## src/rtl/servo_pkg.sv

```systemverilog
// servo_pkg: shared pulse-width type and limits for the servo PWM block
package servo_pkg;
    typedef logic [10:0] pulse_us_t;
    localparam pulse_us_t MIN_US    = 11'd1000;
    localparam pulse_us_t MAX_US    = 11'd2000;
    localparam pulse_us_t CENTER_US = 11'd1500;
endpackage

```

## src/rtl/servo_us_prescaler.sv

```systemverilog
// servo_us_prescaler: divides clk down to a one-cycle tick every microsecond
module servo_us_prescaler #(
    parameter int DIV = 100
) (
    input  logic clk,
    input  logic rst,
    output logic us_tick
);
    localparam int W = DIV > 1 ? $clog2(DIV) : 1;
    logic [W-1:0] cnt;
    always_ff @(posedge clk) begin
        cnt <= (rst || cnt == W'(DIV - 1)) ? '0 : cnt + W'(1);
    end
    assign us_tick = !rst && cnt == W'(DIV - 1);
endmodule

```

## src/rtl/servo_pwm_gen.sv

```systemverilog
// servo_pwm_gen: frame-synchronous servo PWM generator with clamped pulse width
// Build option SERVO_SLEW_LIMIT_EN: limit width change per frame to SLEW_US.
module servo_pwm_gen
    import servo_pkg::*;
#(
    parameter int CLK_FREQ_HZ = 100_000_000,
    parameter int FRAME_US    = 20000,
    parameter int SLEW_US     = 20
) (
    input  logic        clk,
    input  logic        rst,
    input  logic [10:0] pos_us,
    input  logic        pos_valid,
    output logic        pwm,
    output logic        frame_start,
    output logic [10:0] width_us
);
    localparam int DIV = CLK_FREQ_HZ / 1_000_000;
    if (CLK_FREQ_HZ % 1_000_000 != 0 || DIV < 1 || FRAME_US < 1 || FRAME_US > 32767 || SLEW_US < 1) begin : g_bad_cfg
        $error("servo_pwm_gen: invalid parameters");
    end
    logic        us_tick, first_q, wrap;
    logic [14:0] us_cnt;
    pulse_us_t   pending, active, clamped, next_active;
    // The cycle after reset is held as microsecond zero so the first frame is full length.
    servo_us_prescaler #(.DIV(DIV)) u_presc (
        .clk(clk),
        .rst(rst | first_q),
        .us_tick(us_tick)
    );
    assign wrap     = us_tick && us_cnt == 15'(FRAME_US - 1);
    assign clamped  = pos_us < MIN_US ? MIN_US : pos_us > MAX_US ? MAX_US : pos_us;
    assign width_us = active;
`ifdef SERVO_SLEW_LIMIT_EN
    localparam pulse_us_t SLEW = pulse_us_t'(SLEW_US);
    assign next_active = pending > active
        ? (pending - active > SLEW ? active + SLEW : pending)
        : (active - pending > SLEW ? active - SLEW : pending);
`else
    assign next_active = pending;
`endif
    always_ff @(posedge clk) begin
        if (rst) begin
            first_q     <= 1'b1;
            us_cnt      <= '0;
            pending     <= CENTER_US;
            active      <= CENTER_US;
            pwm         <= 1'b0;
            frame_start <= 1'b0;
        end else begin
            first_q     <= 1'b0;
            if (us_tick) us_cnt <= wrap ? '0 : us_cnt + 15'd1;
            if (pos_valid) pending <= clamped;
            if (wrap) active <= next_active;
            pwm         <= us_cnt < 15'(active);
            frame_start <= wrap | first_q;
        end
    end
endmodule

```

## config.mk

```make
export PLATFORM = ihp-sg13g2
export DESIGN_NAME = servo_pwm_gen
export DESIGN_NICKNAME = d
export VERILOG_FILES = /design/src/rtl/servo_pkg.sv /design/src/rtl/servo_us_prescaler.sv /design/src/rtl/servo_pwm_gen.sv
export SDC_FILE = /design/constraint.sdc
export NUM_CORES = 1
export LEC_CHECK = 0
export BUFFER_PORTS_ARGS = -buffer_cell sg13g2_buf_2
export CAP_MARGIN = 20
export CORE_MARGIN = 20
export CORE_UTILIZATION = 45
export CTS_BUF_LIST = sg13g2_buf_8
export CTS_CLUSTER_DIAMETER = 30
export DETAILED_ROUTE_END_ITERATION = 8
export GPL_TIMING_DRIVEN = 0
export HOLD_SLACK_MARGIN = 0.08
export PLACE_DENSITY = 0.73
export SLEW_MARGIN = 10
export SYNTH_ARGS = -nofsm -noshare
export SYNTH_HDL_FRONTEND = slang
export SYNTH_SLANG_ARGS = --single-unit
```

## constraint.sdc

```tcl
create_clock -name clk -period 1.6 [get_ports clk]
set_input_delay 0.24 -clock clk [delete_from_list [all_inputs] [get_ports clk]]
set_output_delay 0.24 -clock clk [all_outputs]
set_load 0.05 [all_outputs]
```

## ihp-sg13g2_excerpts/config.mk

```make
# Excerpt of ihp-sg13g2/config.mk
# The design's config.mk overrides what is set with ?=.
export DONT_USE_CELLS += \
sg13g2_lgcp_1 \
sg13g2_sighold \
sg13g2_slgcp_1 \
sg13g2_dfrbp_2
export IO_PLACER_V ?= Metal2
export IO_PLACER_H ?= Metal3
export CORE_MARGIN ?= 17.5
export PLACE_DENSITY ?= 0.65
export MIN_ROUTING_LAYER    ?= Metal2
export MAX_ROUTING_LAYER    ?= Metal5
```

## ihp-sg13g2_excerpts/tech.lef

```lef
# Excerpt of ihp-sg13g2/lef/sg13g2_tech.lef
LAYER Metal1
  TYPE ROUTING ;
  DIRECTION HORIZONTAL ;
  PITCH 0.42 ;
  WIDTH 0.16 ;
END Metal1
LAYER Metal2
  TYPE ROUTING ;
  DIRECTION VERTICAL ;
  PITCH 0.48 ;
  WIDTH 0.20 ;
END Metal2
LAYER Metal3
  TYPE ROUTING ;
  DIRECTION HORIZONTAL ;
  PITCH 0.42 ;
  WIDTH 0.20 ;
END Metal3
LAYER Metal4
  TYPE ROUTING ;
  DIRECTION VERTICAL ;
  PITCH 0.48 ;
  WIDTH 0.20 ;
END Metal4
LAYER Metal5
  TYPE ROUTING ;
  DIRECTION HORIZONTAL ;
  PITCH 0.42 ;
  WIDTH 0.20 ;
END Metal5
# Excerpt of ihp-sg13g2/lef/sg13g2_stdcell.lef
SITE CoreSite
  CLASS CORE ;
  SIZE 0.48 BY 3.78 ;
END CoreSite
```

## ihp-sg13g2_excerpts/setRC.tcl

```tcl
# Excerpt of ihp-sg13g2/setRC.tcl
# kohm/um and pF/um, for estimates until the routed wires are extracted.
set_layer_rc -layer Metal2 -resistance 2.53519E-03 -capacitance 1.69121E-04
set_layer_rc -layer Metal3 -resistance 1.54329E-03 -capacitance 1.82832E-04
set_layer_rc -layer Metal4 -resistance 6.31424E-04 -capacitance 1.66454E-04
set_layer_rc -layer Metal5 -resistance 6.84051E-04 -capacitance 8.57431E-05
set_wire_rc -signal -resistance 2.07259E-03 -capacitance 1.73072E-04
set_wire_rc -clock -resistance 2.48603E-03 -capacitance 1.44812E-04
```

## ihp-sg13g2_excerpts/cells.lib

```liberty
/* Parts of the Liberty data used for synthesis and timing (excerpt, values as in the source). It
   holds, for a selection of cell families, the type with the most instances after synthesis of the
   first run. Some cells of the worst setup path after synthesis of the first run are included.
   Delay tables are given for some arcs of that path. Everything else is left out. */
/* ihp-sg13g2/lib/sg13g2_stdcell_typ_1p20V_25C.lib */
library (sg13g2_stdcell_typ_1p20V_25C) {
  delay_model : table_lookup;
  capacitive_load_unit (1,pf);
  leakage_power_unit : "1pW";
  time_unit : "1ns";
  voltage_unit : "1V";
  nom_temperature : 25;
  nom_voltage : 1.2;
  operating_conditions (sg13g2_stdcell_typ_1p20V_25C) {
    process : 1;
    temperature : 25;
    voltage : 1.2;
  }
  lu_table_template (TIMING_DELAY_7x7ds1) {
    variable_1 : input_net_transition;
    variable_2 : total_output_net_capacitance;
  }
  cell (sg13g2_a21oi_1) {
    area : 9.072;
    cell_leakage_power : 114.477;
    pin (Y) {
      direction : "output";
      function : "!((A1*A2)+B1)";
    }
    pin (A1) {
      direction : "input";
      capacitance : 0.00301392;
    }
    pin (A2) {
      direction : "input";
      capacitance : 0.00304949;
    }
    pin (B1) {
      direction : "input";
      capacitance : 0.00287829;
    }
  }
  cell (sg13g2_dfrbpq_1) {
    area : 48.9888;
    cell_leakage_power : 510.516;
    pin (Q) {
      direction : "output";
      function : "IQ";
    }
    pin (CLK) {
      direction : "input";
      capacitance : 0.00276968;
    }
    pin (D) {
      direction : "input";
      capacitance : 0.00141962;
    }
    pin (RESET_B) {
      direction : "input";
      capacitance : 0.00508666;
    }
    ff (IQ,IQN) {
      clear : "RESET_B'";
      clocked_on : "CLK";
      next_state : "D";
    }
  }
  cell (sg13g2_inv_1) {
    area : 5.4432;
    cell_leakage_power : 63.0032;
    pin (Y) {
      direction : "output";
      function : "!(A)";
    }
    pin (A) {
      direction : "input";
      capacitance : 0.00286745;
    }
  }
  cell (sg13g2_nand2b_1) {
    area : 9.072;
    cell_leakage_power : 128.618;
    pin (Y) {
      direction : "output";
      function : "!(!A_N*B)";
    }
    pin (A_N) {
      direction : "input";
      capacitance : 0.00224218;
    }
    pin (B) {
      direction : "input";
      capacitance : 0.00302537;
    }
  }
  cell (sg13g2_nand4_1) {
    area : 10.8864;
    pin (Y) {
      direction : "output";
      function : "!(A*B*C*D)";
      timing () {
        related_pin : "D";
        timing_sense : negative_unate;
        timing_type : combinational;
        cell_fall (TIMING_DELAY_7x7ds1) {
          index_1 ("0.0186, 0.0966, 0.174, 0.3294, 0.6408, 1.263, 2.5074");
          index_2 ("0.001, 0.0234, 0.039, 0.0648, 0.108, 0.18, 0.3");
          values ( \
            "0.0829563, 0.26089, 0.383439, 0.585524, 0.924268, 1.4886, 2.429", \
            "0.108794, 0.289985, 0.412895, 0.615797, 0.954387, 1.51909, 2.45905", \
            "0.1265, 0.313436, 0.436884, 0.639755, 0.978807, 1.54337, 2.48389", \
            "0.15249, 0.354015, 0.480567, 0.684932, 1.02435, 1.58912, 2.53059", \
            "0.187634, 0.422377, 0.557601, 0.77073, 1.11463, 1.68012, 2.62139", \
            "0.228723, 0.531543, 0.685669, 0.918641, 1.28188, 1.86062, 2.80524", \
            "0.284925, 0.693449, 0.885356, 1.15815, 1.56272, 2.18255, 3.1595" \
          );
        }
      }
    }
    pin (A) {
      direction : "input";
      capacitance : 0.00287103;
    }
    pin (B) {
      direction : "input";
      capacitance : 0.00301034;
    }
    pin (C) {
      direction : "input";
      capacitance : 0.00302907;
    }
    pin (D) {
      direction : "input";
      capacitance : 0.00299934;
    }
  }
  cell (sg13g2_nor2_1) {
    area : 7.2576;
    cell_leakage_power : 82.9235;
    pin (Y) {
      direction : "output";
      function : "!(A+B)";
    }
    pin (A) {
      direction : "input";
      capacitance : 0.00304068;
    }
    pin (B) {
      direction : "input";
      capacitance : 0.00291906;
    }
  }
  cell (sg13g2_nor2_2) {
    area : 10.8864;
    pin (Y) {
      direction : "output";
      function : "!(A+B)";
      timing () {
        related_pin : "A";
        timing_sense : negative_unate;
        timing_type : combinational;
        cell_rise (TIMING_DELAY_7x7ds1) {
          index_1 ("0.0186, 0.0966, 0.174, 0.3294, 0.6408, 1.263, 2.5074");
          index_2 ("0.001, 0.0234, 0.039, 0.0648, 0.108, 0.18, 0.3");
          values ( \
            "0.0393946, 0.106203, 0.15156, 0.226241, 0.351065, 0.55913, 0.905332", \
            "0.0627281, 0.136898, 0.183051, 0.258155, 0.383367, 0.591488, 0.938075", \
            "0.0745904, 0.16073, 0.209575, 0.286174, 0.411712, 0.620061, 0.966714", \
            "0.0886413, 0.198483, 0.254663, 0.338018, 0.468399, 0.678387, 1.02547", \
            "0.103554, 0.253653, 0.325128, 0.424193, 0.570256, 0.792368, 1.14477", \
            "0.12346, 0.326083, 0.422011, 0.551189, 0.728166, 0.984079, 1.36435", \
            "0.151259, 0.4223, 0.551574, 0.725507, 0.961217, 1.27751, 1.72753" \
          );
        }
      }
    }
    pin (A) {
      direction : "input";
      capacitance : 0.00580332;
    }
    pin (B) {
      direction : "input";
      capacitance : 0.00560432;
    }
  }
  cell (sg13g2_or2_1) {
    area : 9.072;
    pin (X) {
      direction : "output";
      function : "(A+B)";
      timing () {
        related_pin : "B";
        timing_sense : positive_unate;
        timing_type : combinational;
        cell_fall (TIMING_DELAY_7x7ds1) {
          index_1 ("0.0186, 0.0966, 0.174, 0.3294, 0.6408, 1.263, 2.5074");
          index_2 ("0.001, 0.0234, 0.039, 0.0648, 0.108, 0.18, 0.3");
          values ( \
            "0.0860163, 0.150795, 0.186651, 0.244755, 0.340859, 0.500857, 0.767174", \
            "0.117977, 0.183621, 0.219802, 0.277703, 0.373874, 0.533891, 0.800031", \
            "0.140645, 0.207804, 0.244218, 0.302437, 0.398807, 0.558768, 0.825166", \
            "0.173712, 0.24389, 0.280525, 0.338969, 0.435678, 0.595908, 0.862273", \
            "0.219241, 0.296161, 0.333912, 0.39195, 0.488291, 0.648049, 0.914875", \
            "0.278542, 0.368128, 0.406942, 0.465618, 0.561354, 0.720658, 0.987016", \
            "0.355177, 0.464747, 0.507278, 0.568846, 0.667107, 0.827075, 1.09223" \
          );
        }
      }
    }
    pin (A) {
      direction : "input";
      capacitance : 0.00246875;
    }
    pin (B) {
      direction : "input";
      capacitance : 0.00229712;
    }
  }
}
```

### Yosys cells after proc, flatten, opt, wreduce, memory -nomap -nowiden

Cells that the tools add are included.

| word-level totals | value |
|---|---|
| register bits after elaboration | 47 |
| word-level logic and storage cells | 24 |
| bits of input ports | 14 |

| cells by class | value |
|---|---|
| multiplexer cells | 4 |
| $add $sub $neg | 2 |
| reduce and logical (&&, ||, !) cells | 4 |
| bitwise logic cells | 2 |
| eq/ne operators | 2 |
| $lt $le $gt $ge | 3 |

Operator list:

| cell | count |
|---|---|
| $mux 11 | 2 |
| $add 15x1->15 const B | 1 |
| $eq 15x15->1 const B | 1 |
| $lt 15x11->1 | 1 |
| $mux 15 | 1 |
| $gt 11x11->1 const B | 1 |
| $lt 11x10->1 const B | 1 |
| $add 7x1->7 const B | 1 |
| $eq 7x7->1 const B | 1 |
| $logic_and 1x1->1 | 2 |
| $or 1x1->1 | 2 |
| $logic_not 1->1 | 1 |
| $logic_or 1x1->1 | 1 |
| $mux 1 | 1 |

### Longest topological paths before layout

Gate-level depths: netlist of the first run.

| depth | value |
|---|---|
| word-level depth | 5 |
| gate-level depth with buffers | 8 |

### By module

From an unflattened synthesis of the first run, not the netlist that was laid out.

| second synthesis, totals | value |
|---|---|
| cell total of the unflattened synthesis | 257 |
| area, all modules | 4,276.3 µm² |

Modules (own cells, without submodules):

| module | cells an instance | times used | area each (µm²) | seq. area each (µm²) |
|---|---|---|---|---|
| servo_pwm_gen | 223 | 1 | 3,668.5 | 1,959.6 |
| servo_us_prescaler | 34 | 1 | 607.8 | 342.9 |

### Least setup slack after synthesis of the first run

No wires, ideal clock.

| timing | value |
|---|---|
| path type | input -> register |
| start | in rst |
| end | reg active[4] (netlist: width_us[4]) |
| slack | 0.172 ns |
| library setup time | 0.119 ns |
| stages | 7 |
| path buffers | 2 |
| data arrival time | 1.308 ns |
| cell sequence | buf_8 -> nor2_2 -> nand4_1 -> buf_4 -> nor4_2 -> mux2_1 -> or2_1 |

| between the ends | value |
|---|---|
| word-level cells in the longest chain between the ends | 4 |

RTL lines:

| element | line | source |
|---|---|---|
| from (decl) | servo_pwm_gen.sv:11 | `input logic rst,` |
| $or 1x1->1 | servo_pwm_gen.sv:28 | `.rst(rst \| first_q),` |
| $logic_not 1->1 | servo_us_prescaler.sv:14 | `assign us_tick = !rst && cnt == W'(DIV - 1);` |
| $logic_and 1x1->1 | servo_us_prescaler.sv:14 |  |
| $logic_and 1x1->1 | servo_pwm_gen.sv:31 | `assign wrap = us_tick && us_cnt == 15'(FRAME_US - 1);` |
| to (signal assigned) | servo_pwm_gen.sv:54 | `if (wrap) active <= next_active;` |
| to (decl) | servo_pwm_gen.sv:24 | `pulse_us_t pending, active, clamped, next_active;` |

Parallel ways exist; a longest one is shown, timed or not.
A chain may end at the register's enable or synchronous reset.

### Worst setup path in the final report of the first run

| timing | value |
|---|---|
| start | reg u_presc.cnt[6] |
| end | reg us_cnt[5] |

| between the ends | value |
|---|---|
| word-level cells in the longest chain between the ends | 4 |

RTL lines:

| element | line | source |
|---|---|---|
| from (decl) | servo_us_prescaler.sv:10 | `logic [W-1:0] cnt;` |
| from (signal assigned) | servo_us_prescaler.sv:12 | `cnt <= (rst \|\| cnt == W'(DIV - 1)) ? '0 : cnt + W'(1);` |
| $eq 7x7->1 * | servo_us_prescaler.sv:14 |  |
| $logic_and 1x1->1 * | servo_us_prescaler.sv:14 |  |
| $logic_and 1x1->1 | servo_pwm_gen.sv:31 |  |
| $mux 15 | servo_pwm_gen.sv:52 | `if (us_tick) us_cnt <= wrap ? '0 : us_cnt + 15'd1;` |
| to (signal assigned) | servo_pwm_gen.sv:52 |  |
| to (decl) | servo_pwm_gen.sv:23 | `logic [14:0] us_cnt;` |

Mark *: on every way between the ends. The rest lies on a longest branch, timed or not.

### The excerpt's cells in the synthesized netlist of the first run

Cells by type:

| cell | count | area of all instances (µm²) |
|---|---|---|
| dfrbpq_1 | 47 | 2,302.5 |
| nor2_1 | 29 | 210.5 |
| nand2b_1 | 17 | 154.2 |
| a21oi_1 | 14 | 127.0 |
| inv_1 | 14 | 76.2 |
| or2_1 | 12 | 108.9 |
| nand4_1 | 8 | 87.1 |
| nor2_2 | 1 | 10.9 |
| types not in the excerpt (25) | 114 | 1,338.9 |
| all cells | 256 | 4,416.1 |

### Cell delays on the worst setup path before layout of the first run

No wires, ideal clock.

| launch | value |
|---|---|
| path type | input -> register |
| arrival at the input port | 0.2400 ns |

Arc by arc:

| cell | arc | transitions | input transition (ns) | output load (pF) | cell delay (ns) | arrival at the output (ns) |
|---|---|---|---|---|---|---|
| buf_8 | A to X | fall to fall | 0.0000 | 0.0289 | 0.0640 | 0.3040 |
| nor2_2 | A to Y | fall to rise | 0.0258 | 0.0113 | 0.0726 | 0.3766 |
| nand4_1 | D to Y | rise to fall | 0.0681 | 0.0036 | 0.1198 | 0.4964 |
| buf_4 | A to X | fall to fall | 0.0839 | 0.0324 | 0.1158 | 0.6122 |
| nor4_2 | C to Y | fall to rise | 0.0410 | 0.0444 | 0.3595 | 0.9717 |
| mux2_1 | S to X | rise to fall | 0.4241 | 0.0022 | 0.2410 | 1.2127 |
| or2_1 | B to X | fall to fall | 0.0391 | 0.0014 | 0.0957 | 1.3084 |

| at the end point | value |
|---|---|
| data arrival time | 1.3084 ns |
| required time | 1.4808 ns |
| slack | 0.1724 ns |

==> impl_summary.log, run 1 <==
[metrics] max-capacitance violation count: 0
[metrics] post-synthesis simple-gate area fraction: 26.3%
[metrics] sum of negative setup slack: 0 ns
[metrics] final worst path period share: 93.8%
[metrics] total core area: ~9300 µm²
[metrics] xor/xnor cell area share of the yosys netlist: between 5 and 6%
[metrics] well tap count: 0
[metrics] Crit Reg-Reg Endpoint: us_cnt[5]
[metrics] total number of vias: 1,988
[metrics] headroom to the max-slew limit: around nine tenths
[metrics] initial antenna violation count: 0
[metrics] number of iterations in the first detailed-routing pass: 4
[metrics] Layout Utilization: between 50 and 60%
[metrics] Worst R2R Start: u_presc.cnt[6]
[metrics] number of max-fanout violations in the final report: 0
[metrics] Synth-to-Final Area Change: 20.9%
[metrics] Vias/cell: about 5.6
[metrics] hold path cells: 1
[metrics] sequential power share: between 60 and 70%
[metrics] RSZ-0062 raised after global routing: no
[metrics] Clock Skew: roughly 0.0017 ns
[metrics] class of the most critical hold timing path: primary input to register
[metrics] combinational family with the most area after synthesis: simple AND/OR/NAND/NOR gates
[metrics] worst-skew pair later-pin latency: roughly 0.17 ns
[metrics] placed cell count: 335
[metrics] final hold vios: 0
[metrics] post-CTS clock slew at the launch and capture registers of the worst setup and hold paths: 0.03 ns
[metrics] min Tclk post-route: around 1.5 ns
[metrics] drt first-iter violations: between 80 and 90
[metrics] sw power: between 0.0003 and 0.0004 W
[metrics] worst endpoint data arrival time: 1.55 ns
[metrics] total clock sinks: 47
[metrics] ratio of cells with drive above 1 in the final layout: 13.6%
[metrics] capturing element type of the critical path: register
[metrics] clock network fraction of total power: between 20 and 30%
[metrics] f_max: ~0.67 GHz
[metrics] CTS tree: done
[metrics] flop and latch count out of synthesis: 47
[metrics] vias in the first global route: between 1,500 and 2,000
[metrics] initial cell density of the core: between 40 and 50%
[metrics] unique cell type count in the Yosys netlist: 33
[metrics] non-filler cells, final: between 300 and 400
[metrics] cell at the root of the clock tree: sg13g2_buf_8
[metrics] worst path buffer plus inverter count: 5
[metrics] number of buffers created by CTS: 9
[metrics] number of rows in the core area: 25
[metrics] wire length per cell: 20.9 µm
[metrics] combinational fraction of design power: 3.6%
[metrics] proportion of total power due to net switching: roughly 14%
[metrics] startpoint type of the worst setup path: register
[metrics] highest fanout seen on the critical path: 8
[metrics] GRT Util Overall: under 10%
[metrics] total wirelength of the detailed-routed design: about 7300 µm
[metrics] required time worst endpoint: 1.65 ns
[metrics] worst-case register-to-register setup slack: approximately 0.099 ns
[metrics] power consumption: between 0.002 and 0.0025 W
[metrics] vertical die dimension: roughly 140 µm
[metrics] cell-by-cell listing of the critical path: and4_1 > nand4_1 > buf_4 > buf_4 > nor4_2 > buf_2 > buf_8 > buf_2 > or2_2 > nor2_1
[metrics] Clock Path Buffers: 2
[metrics] Synth Instances: between 200 and 300
[metrics] Crit path max-delay family: simple AND/OR/NAND/NOR gates
[metrics] portion of netlist area occupied by mux cells: under 10%
[metrics] part of the Yosys area used for sequential elements: 52.1%
[metrics] maximum single-stage delay on the critical path: about 0.2 ns
[metrics] P_int: 0.00202 W
[metrics] share of the synthesized area in the top cell type: approximately 52%
[metrics] Avg Synthesized Cell Area: ~17 µm²
[metrics] Peak VDD IR: approximately 3.4 mV
[metrics] DPL Wire Length: between 5000 and 6000 µm
[metrics] # nets final: between 300 and 400
[metrics] Detail Route Antenna Nets: 0
[metrics] number of port buffers: 26
[metrics] end point of the most critical hold path: first_q
[metrics] PD cells: between 400 and 500 nW/µm²
[metrics] hold path startpoint: rst
[metrics] synth top area cells: sg13g2_dfrbpq_1, sg13g2_nor2_1, sg13g2_xnor2_1, sg13g2_nand2b_1, sg13g2_mux2_1
[metrics] standard cell with the maximum stage delay on the critical path: sg13g2_and4_1
[metrics] ANT cells: 0
[metrics] floorplan die area: 19,300 µm²
[metrics] worst r2r path cells: 10
[metrics] pin count of the biggest net entering global routing: 9
[metrics] last weighted congestion value of the routability-driven placer: 0.492
[metrics] DRC errors left: 0
[metrics] min setup slack post-route: ~0.099 ns
[metrics] number of pins exceeding their max-slew limit in the final report: 0
[metrics] synthesized cell area: approximately 4400 µm²
[metrics] Critical Setup Path Class: register to register
[metrics] global-route wire length before repair: 11,700 µm
[metrics] worst setup timing slack at the placement stage: -0.727 ns
[metrics] run status: finished clean
[metrics] width of the chip: 139 µm
[metrics] dominant synthesized flop cell: sg13g2_dfrbpq_1
[metrics] grt total ovfl: 0
[metrics] final number of setup-violating endpoints: 0
[metrics] Yosys warning total: 1
[metrics] Max H-tree Level: 3
[metrics] area fraction in compound gates after synthesis: under 10%
[metrics] dominant cell type by area after synthesis: sg13g2_dfrbpq_1
[metrics] total I/O pin count: 27
[metrics] standby leakage power: about 270 nW
[metrics] pin slew with the least headroom to its limit: 0.230 ns
-- cell usage after synthesis, drive strengths merged, types with 6 or more instances --
cell type  count
buf            8
xnor2         13
inv           14
nor2          30
dfrbpq        47
nand4          8
mux2           8
nor4           7
or2           13
nand2b        17
nand3          9
a21oi         14
nand2         13
o21ai         11
a221oi         6
-- power groups by stage --
stage | registers, W | logic, W | clock network [W]
finish | 0.00158 | 0.0000853 | 0.000696
global route | 0.00158 | 0.0000967 | 0.000750
CTS | 0.00158 | 0.0000831 | 0.000720
detailed placement | 0.00159 | 0.0000821 | 0
global placement | 0.00159 | 0.0000767 | 0
floorplan | 0.00159 | 0.0000459 | 0
-- worst register-to-register path, stage by stage, from the launching register on --
cell and delay, ns:
sg13g2_dfrbpq_1 0.19, sg13g2_and4_1 0.20, sg13g2_nand4_1 0.13, sg13g2_buf_4 0.11, sg13g2_buf_4 0.10, sg13g2_nor4_2 0.14
sg13g2_buf_2 0.14, sg13g2_buf_8 0.09, sg13g2_buf_2 0.11, sg13g2_or2_2 0.14, sg13g2_nor2_1 0.05
-- final cells by class --
class / count / area, µm²
flip-flops and latches: 47 / 2300
fillers: 525 / 4000
tie cells: 47 / 341
repair buffers: 40 / 372
clock inverters: 1 / 5.44
inverters: 14 / 76.2
clock buffers: 9 / 212
multi-input cells: 186 / 1930
plain buffers: 8 / 98.0
-- cells in the final DEF, fill, tap and decap left out, types with 6 or more instances in the layout --
master,n
sg13g2_nand2b_1,17
sg13g2_nor4_1,6
sg13g2_dfrbpq_1,47
sg13g2_buf_2,28
sg13g2_nand2_1,13
sg13g2_nand4_1,8
sg13g2_xnor2_1,13
sg13g2_nand3_1,9
sg13g2_inv_1,15
sg13g2_a21oi_1,14
sg13g2_mux2_1,8
sg13g2_o21ai_1,11
sg13g2_tiehi,47
sg13g2_a221oi_1,6
sg13g2_nor2_1,29
sg13g2_or2_1,12
sg13g2_buf_8,12
sg13g2_buf_1,14
-- layer usage --
| layer | GRT usage, % | wire length, µm | vias to the layer above |
|---|---|---|---|
| Metal2 | 14.0 | 4070 | 872 |
| Metal4 | 0 | 264 | 0 |
| Metal5 | 0 | 0 | - |
| Metal1 | - | - | 1068 |
| Metal3 | 7.92 | 3010 | 48 |
-- flip-flops by register name (all words and copies together), names as in the netlist --
| signal | flops |
|---|---|
| next_active | 11 |
| pwm | 1 |
| width_us | 11 |
| first_q | 1 |
| frame_start | 1 |
| u_presc.cnt | 7 |
| us_cnt | 15 |
-- per-stage QoR --
stage | hold WS, ns | cell area (µm²)
global placement | 0.281 | 4990
detailed placement | 0.286 | 5040
finish | 0.174 | 5340
floorplan | 0.265 | 4750
CTS | 0.163 | 5290
global route | 0.163 | 5340
-- worst max path at each step --
stage | from | to | slack [ns] | cells past startpoint
2_1_floorplan | rst | width_us[4] | 0.17 | 7
3_3_place_gp | rst | us_cnt[5] | -0.15 | 9
3_5_place_dp | rst | us_cnt[10] | -0.73 | 12
4_1_cts | rst | width_us[6] | 0.03 | 12
5_1_grt | u_presc.cnt[6] | us_cnt[14] | 0.01 | 10
6_report | u_presc.cnt[6] | us_cnt[5] | 0.1 | 10
-- timing repair --
item / 4_1_cts / 5_1_grt
resized for setup: 5 / 2
cloned: 0 / 0
endpoints found under the setup margin: 17 / 16
hold buffers: 0 / 0
setup buffers: 2 / 5
endpoints found under the hold margin: 0 / 0
pin swaps: 2 / 5
-- kinds of logic after synthesis --
family                 after synthesis
AO/OA/AOI/OAI                       38
XOR/XNOR                            16
buffers and inverters               22
flip-flops                          47
multiplexers                         8
other                                1
AND/OR/NAND/NOR                    124
(Power assumes the default switching activity.)
==> run 2, diff against run 1 <==
==> constraint.sdc (replaced) <==
create_clock -name clk -period 1.6 [get_ports clk]
set_input_delay 0.32 -clock clk [delete_from_list [all_inputs] [get_ports clk]]
set_output_delay 0.32 -clock clk [all_outputs]
set_load 0.05 [all_outputs]
==> run 2 against run 1 <==
  * Global-route usage about the same
  * Cell count unchanged
  * Sequential share of layout area about the same
  * Sequential power about the same
  * Final area increased by 0.10%
  * Worst hold slack improved by 0.080 ns
  * Flip-flop and latch count unchanged
  * Core utilization increased by 0.058 points
  * Clock skew about the same
  * Clock power about the same
==> impl_summary.log, run 2 (same netlist as run 1, synthesis figures left out) <==
[metrics] Critical Setup Path Class: primary input to register
[metrics] end point of the most critical hold path: first_q
[metrics] required time worst endpoint: 1.65 ns (about the same)
[metrics] Vias/cell: 5.63 (-0.35%)
[metrics] standby leakage power: 273 nW (about the same)
[metrics] grt total ovfl: 0 (unchanged)
[metrics] ratio of cells with drive above 1 in the final layout: 13.6% (unchanged)
[metrics] Max H-tree Level: 3 (unchanged)
[metrics] register with the highest flop count: us_cnt
[metrics] placed cell count: 335 (unchanged)
[metrics] final worst path period share: 94.4% (+0.64 points)
[metrics] total I/O pin count: 27 (unchanged)
[metrics] class of the most critical hold timing path: primary input to register
[metrics] headroom to the max-slew limit: 90.6% (-0.23 points)
[metrics] initial cell density of the core: 47.3% (unchanged)
[metrics] wire length the detailed router placed on Metal2: 4050 µm (-0.49%)
[metrics] Metal3 WL post-DR: 3030 µm (+0.46%)
[metrics] proportion of total power due to net switching: 14.5% (+0.039 points)
[metrics] number of buffers created by CTS: 9 (unchanged)
[metrics] floorplan die area: 19,300 µm² (unchanged)
[metrics] number of rows in the core area: 25 (unchanged)
[metrics] well tap count: 0 (unchanged)
[metrics] number of pins exceeding their max-slew limit in the final report: 0 (unchanged)
[metrics] post-CTS clock slew at the launch and capture registers of the worst setup and hold paths: 0.03 ns (about the same)
[metrics] Synth-to-Final Area Change: 21.0%
[metrics] cell at the root of the clock tree: sg13g2_buf_8
[metrics] f_max: 0.662 GHz (-0.67%)
[metrics] P_int: 0.00202 W (about the same)
[metrics] Clock Skew: 0.00150 ns (-0.000153 ns)
[metrics] Detail Route Antenna Nets: 0 (unchanged)
[metrics] number of fillers in the final layout: 523 (-0.38%)
[metrics] worst-skew pair later-pin latency: 0.17 ns (about the same)
[metrics] Crit Reg-Reg Endpoint: width_us[6]
[metrics] total core area: 9340 µm² (unchanged)
[metrics] CTS tree: done
[metrics] Metal2 Usage GRT: 14.1% (+0.072 points)
[metrics] initial antenna violation count: 0 (unchanged)
[metrics] pin count of the biggest net entering global routing: 9 (unchanged)
[metrics] most used routing layer in global routing: Metal2
[metrics] Metal4 usage: 0% (unchanged)
[metrics] global-route wire length before repair: 11,700 µm (+0.44%)
[metrics] sequential power share: 66.8% (about the same)
[metrics] worst endpoint data arrival time: 1.56 ns (about the same)
[metrics] DPL Wire Length: 5660 µm (unchanged)
[metrics] final number of setup-violating endpoints: 0 (unchanged)
[metrics] GR Layer Usage Metal3: 7.92% (unchanged)
[metrics] Largest register FFs: 15 (unchanged)
[metrics] Metal4 wire length: 276 µm (+4.5%)
[metrics] final hold vios: 0 (unchanged)
[metrics] number of iterations in the first detailed-routing pass: 4 (unchanged)
[metrics] capturing element type of the critical path: register
[metrics] width of the chip: 139 µm (unchanged)
[metrics] drt first-iter violations: 97 (+11%)
[metrics] vias in the first global route: 1,928 (+0.57%)
[metrics] Worst R2R Start: u_presc.cnt[0]
[metrics] last weighted congestion value of the routability-driven placer: 0.492 (unchanged)
[metrics] GRT Util Overall: 5.32% (+0.016 points)
[metrics] DRC errors left: 0 (unchanged)
[metrics] wire length per cell: 20.9 µm (about the same)
[metrics] sw power: 0.000343 W (+0.33%)
[metrics] Peak VDD IR: 3.43 mV (+0.11%)
[metrics] clock network fraction of total power: 29.6% (about the same)
[metrics] total number of vias: 1,981 (-0.35%)
[metrics] number of max-fanout violations in the final report: 0 (unchanged)
[metrics] worst r2r path cells: 9 (-1)
[metrics] pin slew with the least headroom to its limit: 0.236 ns (+0.00566 ns)
[metrics] vertical die dimension: 139 µm (unchanged)
[metrics] hold path cells: 1 (unchanged)
[metrics] number of port buffers: 26 (unchanged)
[metrics] Clock Path Buffers: 2 (unchanged)
[metrics] total clock sinks: 47 (unchanged)
[metrics] hold path startpoint: rst
[metrics] most used cells in the layout excluding fill and tap cells: sg13g2_dfrbpq_1, sg13g2_tiehi, sg13g2_nor2_1
[metrics] ANT cells: 0 (unchanged)
[metrics] RSZ-0062 raised after global routing: no
[metrics] power consumption: 0.00236 W (about the same)
[metrics] run status: finished clean
[metrics] min Tclk post-route: 1.51 ns (+0.0102 ns)
[metrics] combinational fraction of design power: 3.6% (about the same)
[metrics] total wirelength of the detailed-routed design: 7350 µm (about the same)
[metrics] non-filler cells, final: 352 (unchanged)
[metrics] # nets final: 367 (unchanged)
[metrics] max-capacitance violation count: 0 (unchanged)
[metrics] highest fanout seen on the critical path: 8 (unchanged)
[metrics] startpoint type of the worst setup path: primary input
[metrics] PD cells: 441 nW/µm² (about the same)
[metrics] worst-case register-to-register setup slack: 0.13 ns (+0.03 ns)
## run 2: cell types whose count changed in the layout (fill, tap and decap cells not counted)
cell | before | now
sg13g2_buf_2 | 28 | 27
sg13g2_buf_4 | 3 | 4
## run 2: metrics by stage
step | hold slack [ns] | util (%) | setup slack (ns) | cell area (µm²) | setup TNS, ns
after floorplan | 0.265 | - | 0.0924 | 4750 | 0
after global placement | 0.281 | 53.4 | -0.225 | 4990 | -3.47
after detailed placement | 0.286 | 53.9 | -0.807 | 5040 | -12.55
after CTS | 0.243 | 56.8 | 0.0210 | 5300 | 0
after global routing | 0.243 | 57.2 | 0.00701 | 5350 | 0
final | 0.254 | 57.2 | 0.0889 | 5350 | 0
## run 2: metal layers
layer	vias to the layer above	part of all wire [%]
Metal1	1069	-
Metal2	860	55
Metal3	52	41
Metal4	0	3.8
Metal5	-	0
## run 2: timing repair
item	in CTS	in global routing
pin swaps	3	3
hold buffers	0	0
endpoints found under the hold margin	0	0
gates resized for setup	7	1
setup endpoints to repair	18	16
setup buffers	2	5
## run 2: worst max-delay path by stage
stage	startpoint	endpoint	slack (ns)
floorplan	rst	width_us[4]	0.09
finish	rst	width_us[6]	0.09
global route	rst	width_us[6]	0.007
CTS	rst	us_cnt[10]	0.02
global placement	rst	us_cnt[5]	-0.23
detailed placement	rst	us_cnt[10]	-0.81
## run 2: power by group through the flow
stage	Clock (W)	Combinational [W]	Sequential, W
after floorplan	0	0.0000459	0.00159
after global placement	0	0.0000767	0.00159
after detailed placement	0	0.0000821	0.00159
after CTS	0.000720	0.0000831	0.00158
after global routing	0.000750	0.0000972	0.00158
final	0.000697	0.0000857	0.00158
## run 2: final cells by class
type	count	area, µm²	area share (%)
plain buffers	8	98.0	1.83
clock buffers	9	212	3.97
clock inverters	1	5.44	0.102
inverters	14	76.2	1.43
multi-input cells	186	1930	36.2
flip-flops and latches	47	2300	43.1
tie cells	47	341	6.38
repair buffers	40	377	7.06
## run 2: worst max-delay path: stages
cell,delay (ns)
sg13g2_buf_2,0.07
sg13g2_buf_8,0.08
sg13g2_buf_4,0.10
sg13g2_nor2_2,0.07
sg13g2_nand4_1,0.11
sg13g2_buf_4,0.11
sg13g2_buf_4,0.09
sg13g2_nor4_2,0.12
sg13g2_buf_2,0.14
sg13g2_buf_8,0.10
sg13g2_mux2_1,0.15
sg13g2_or2_1,0.11
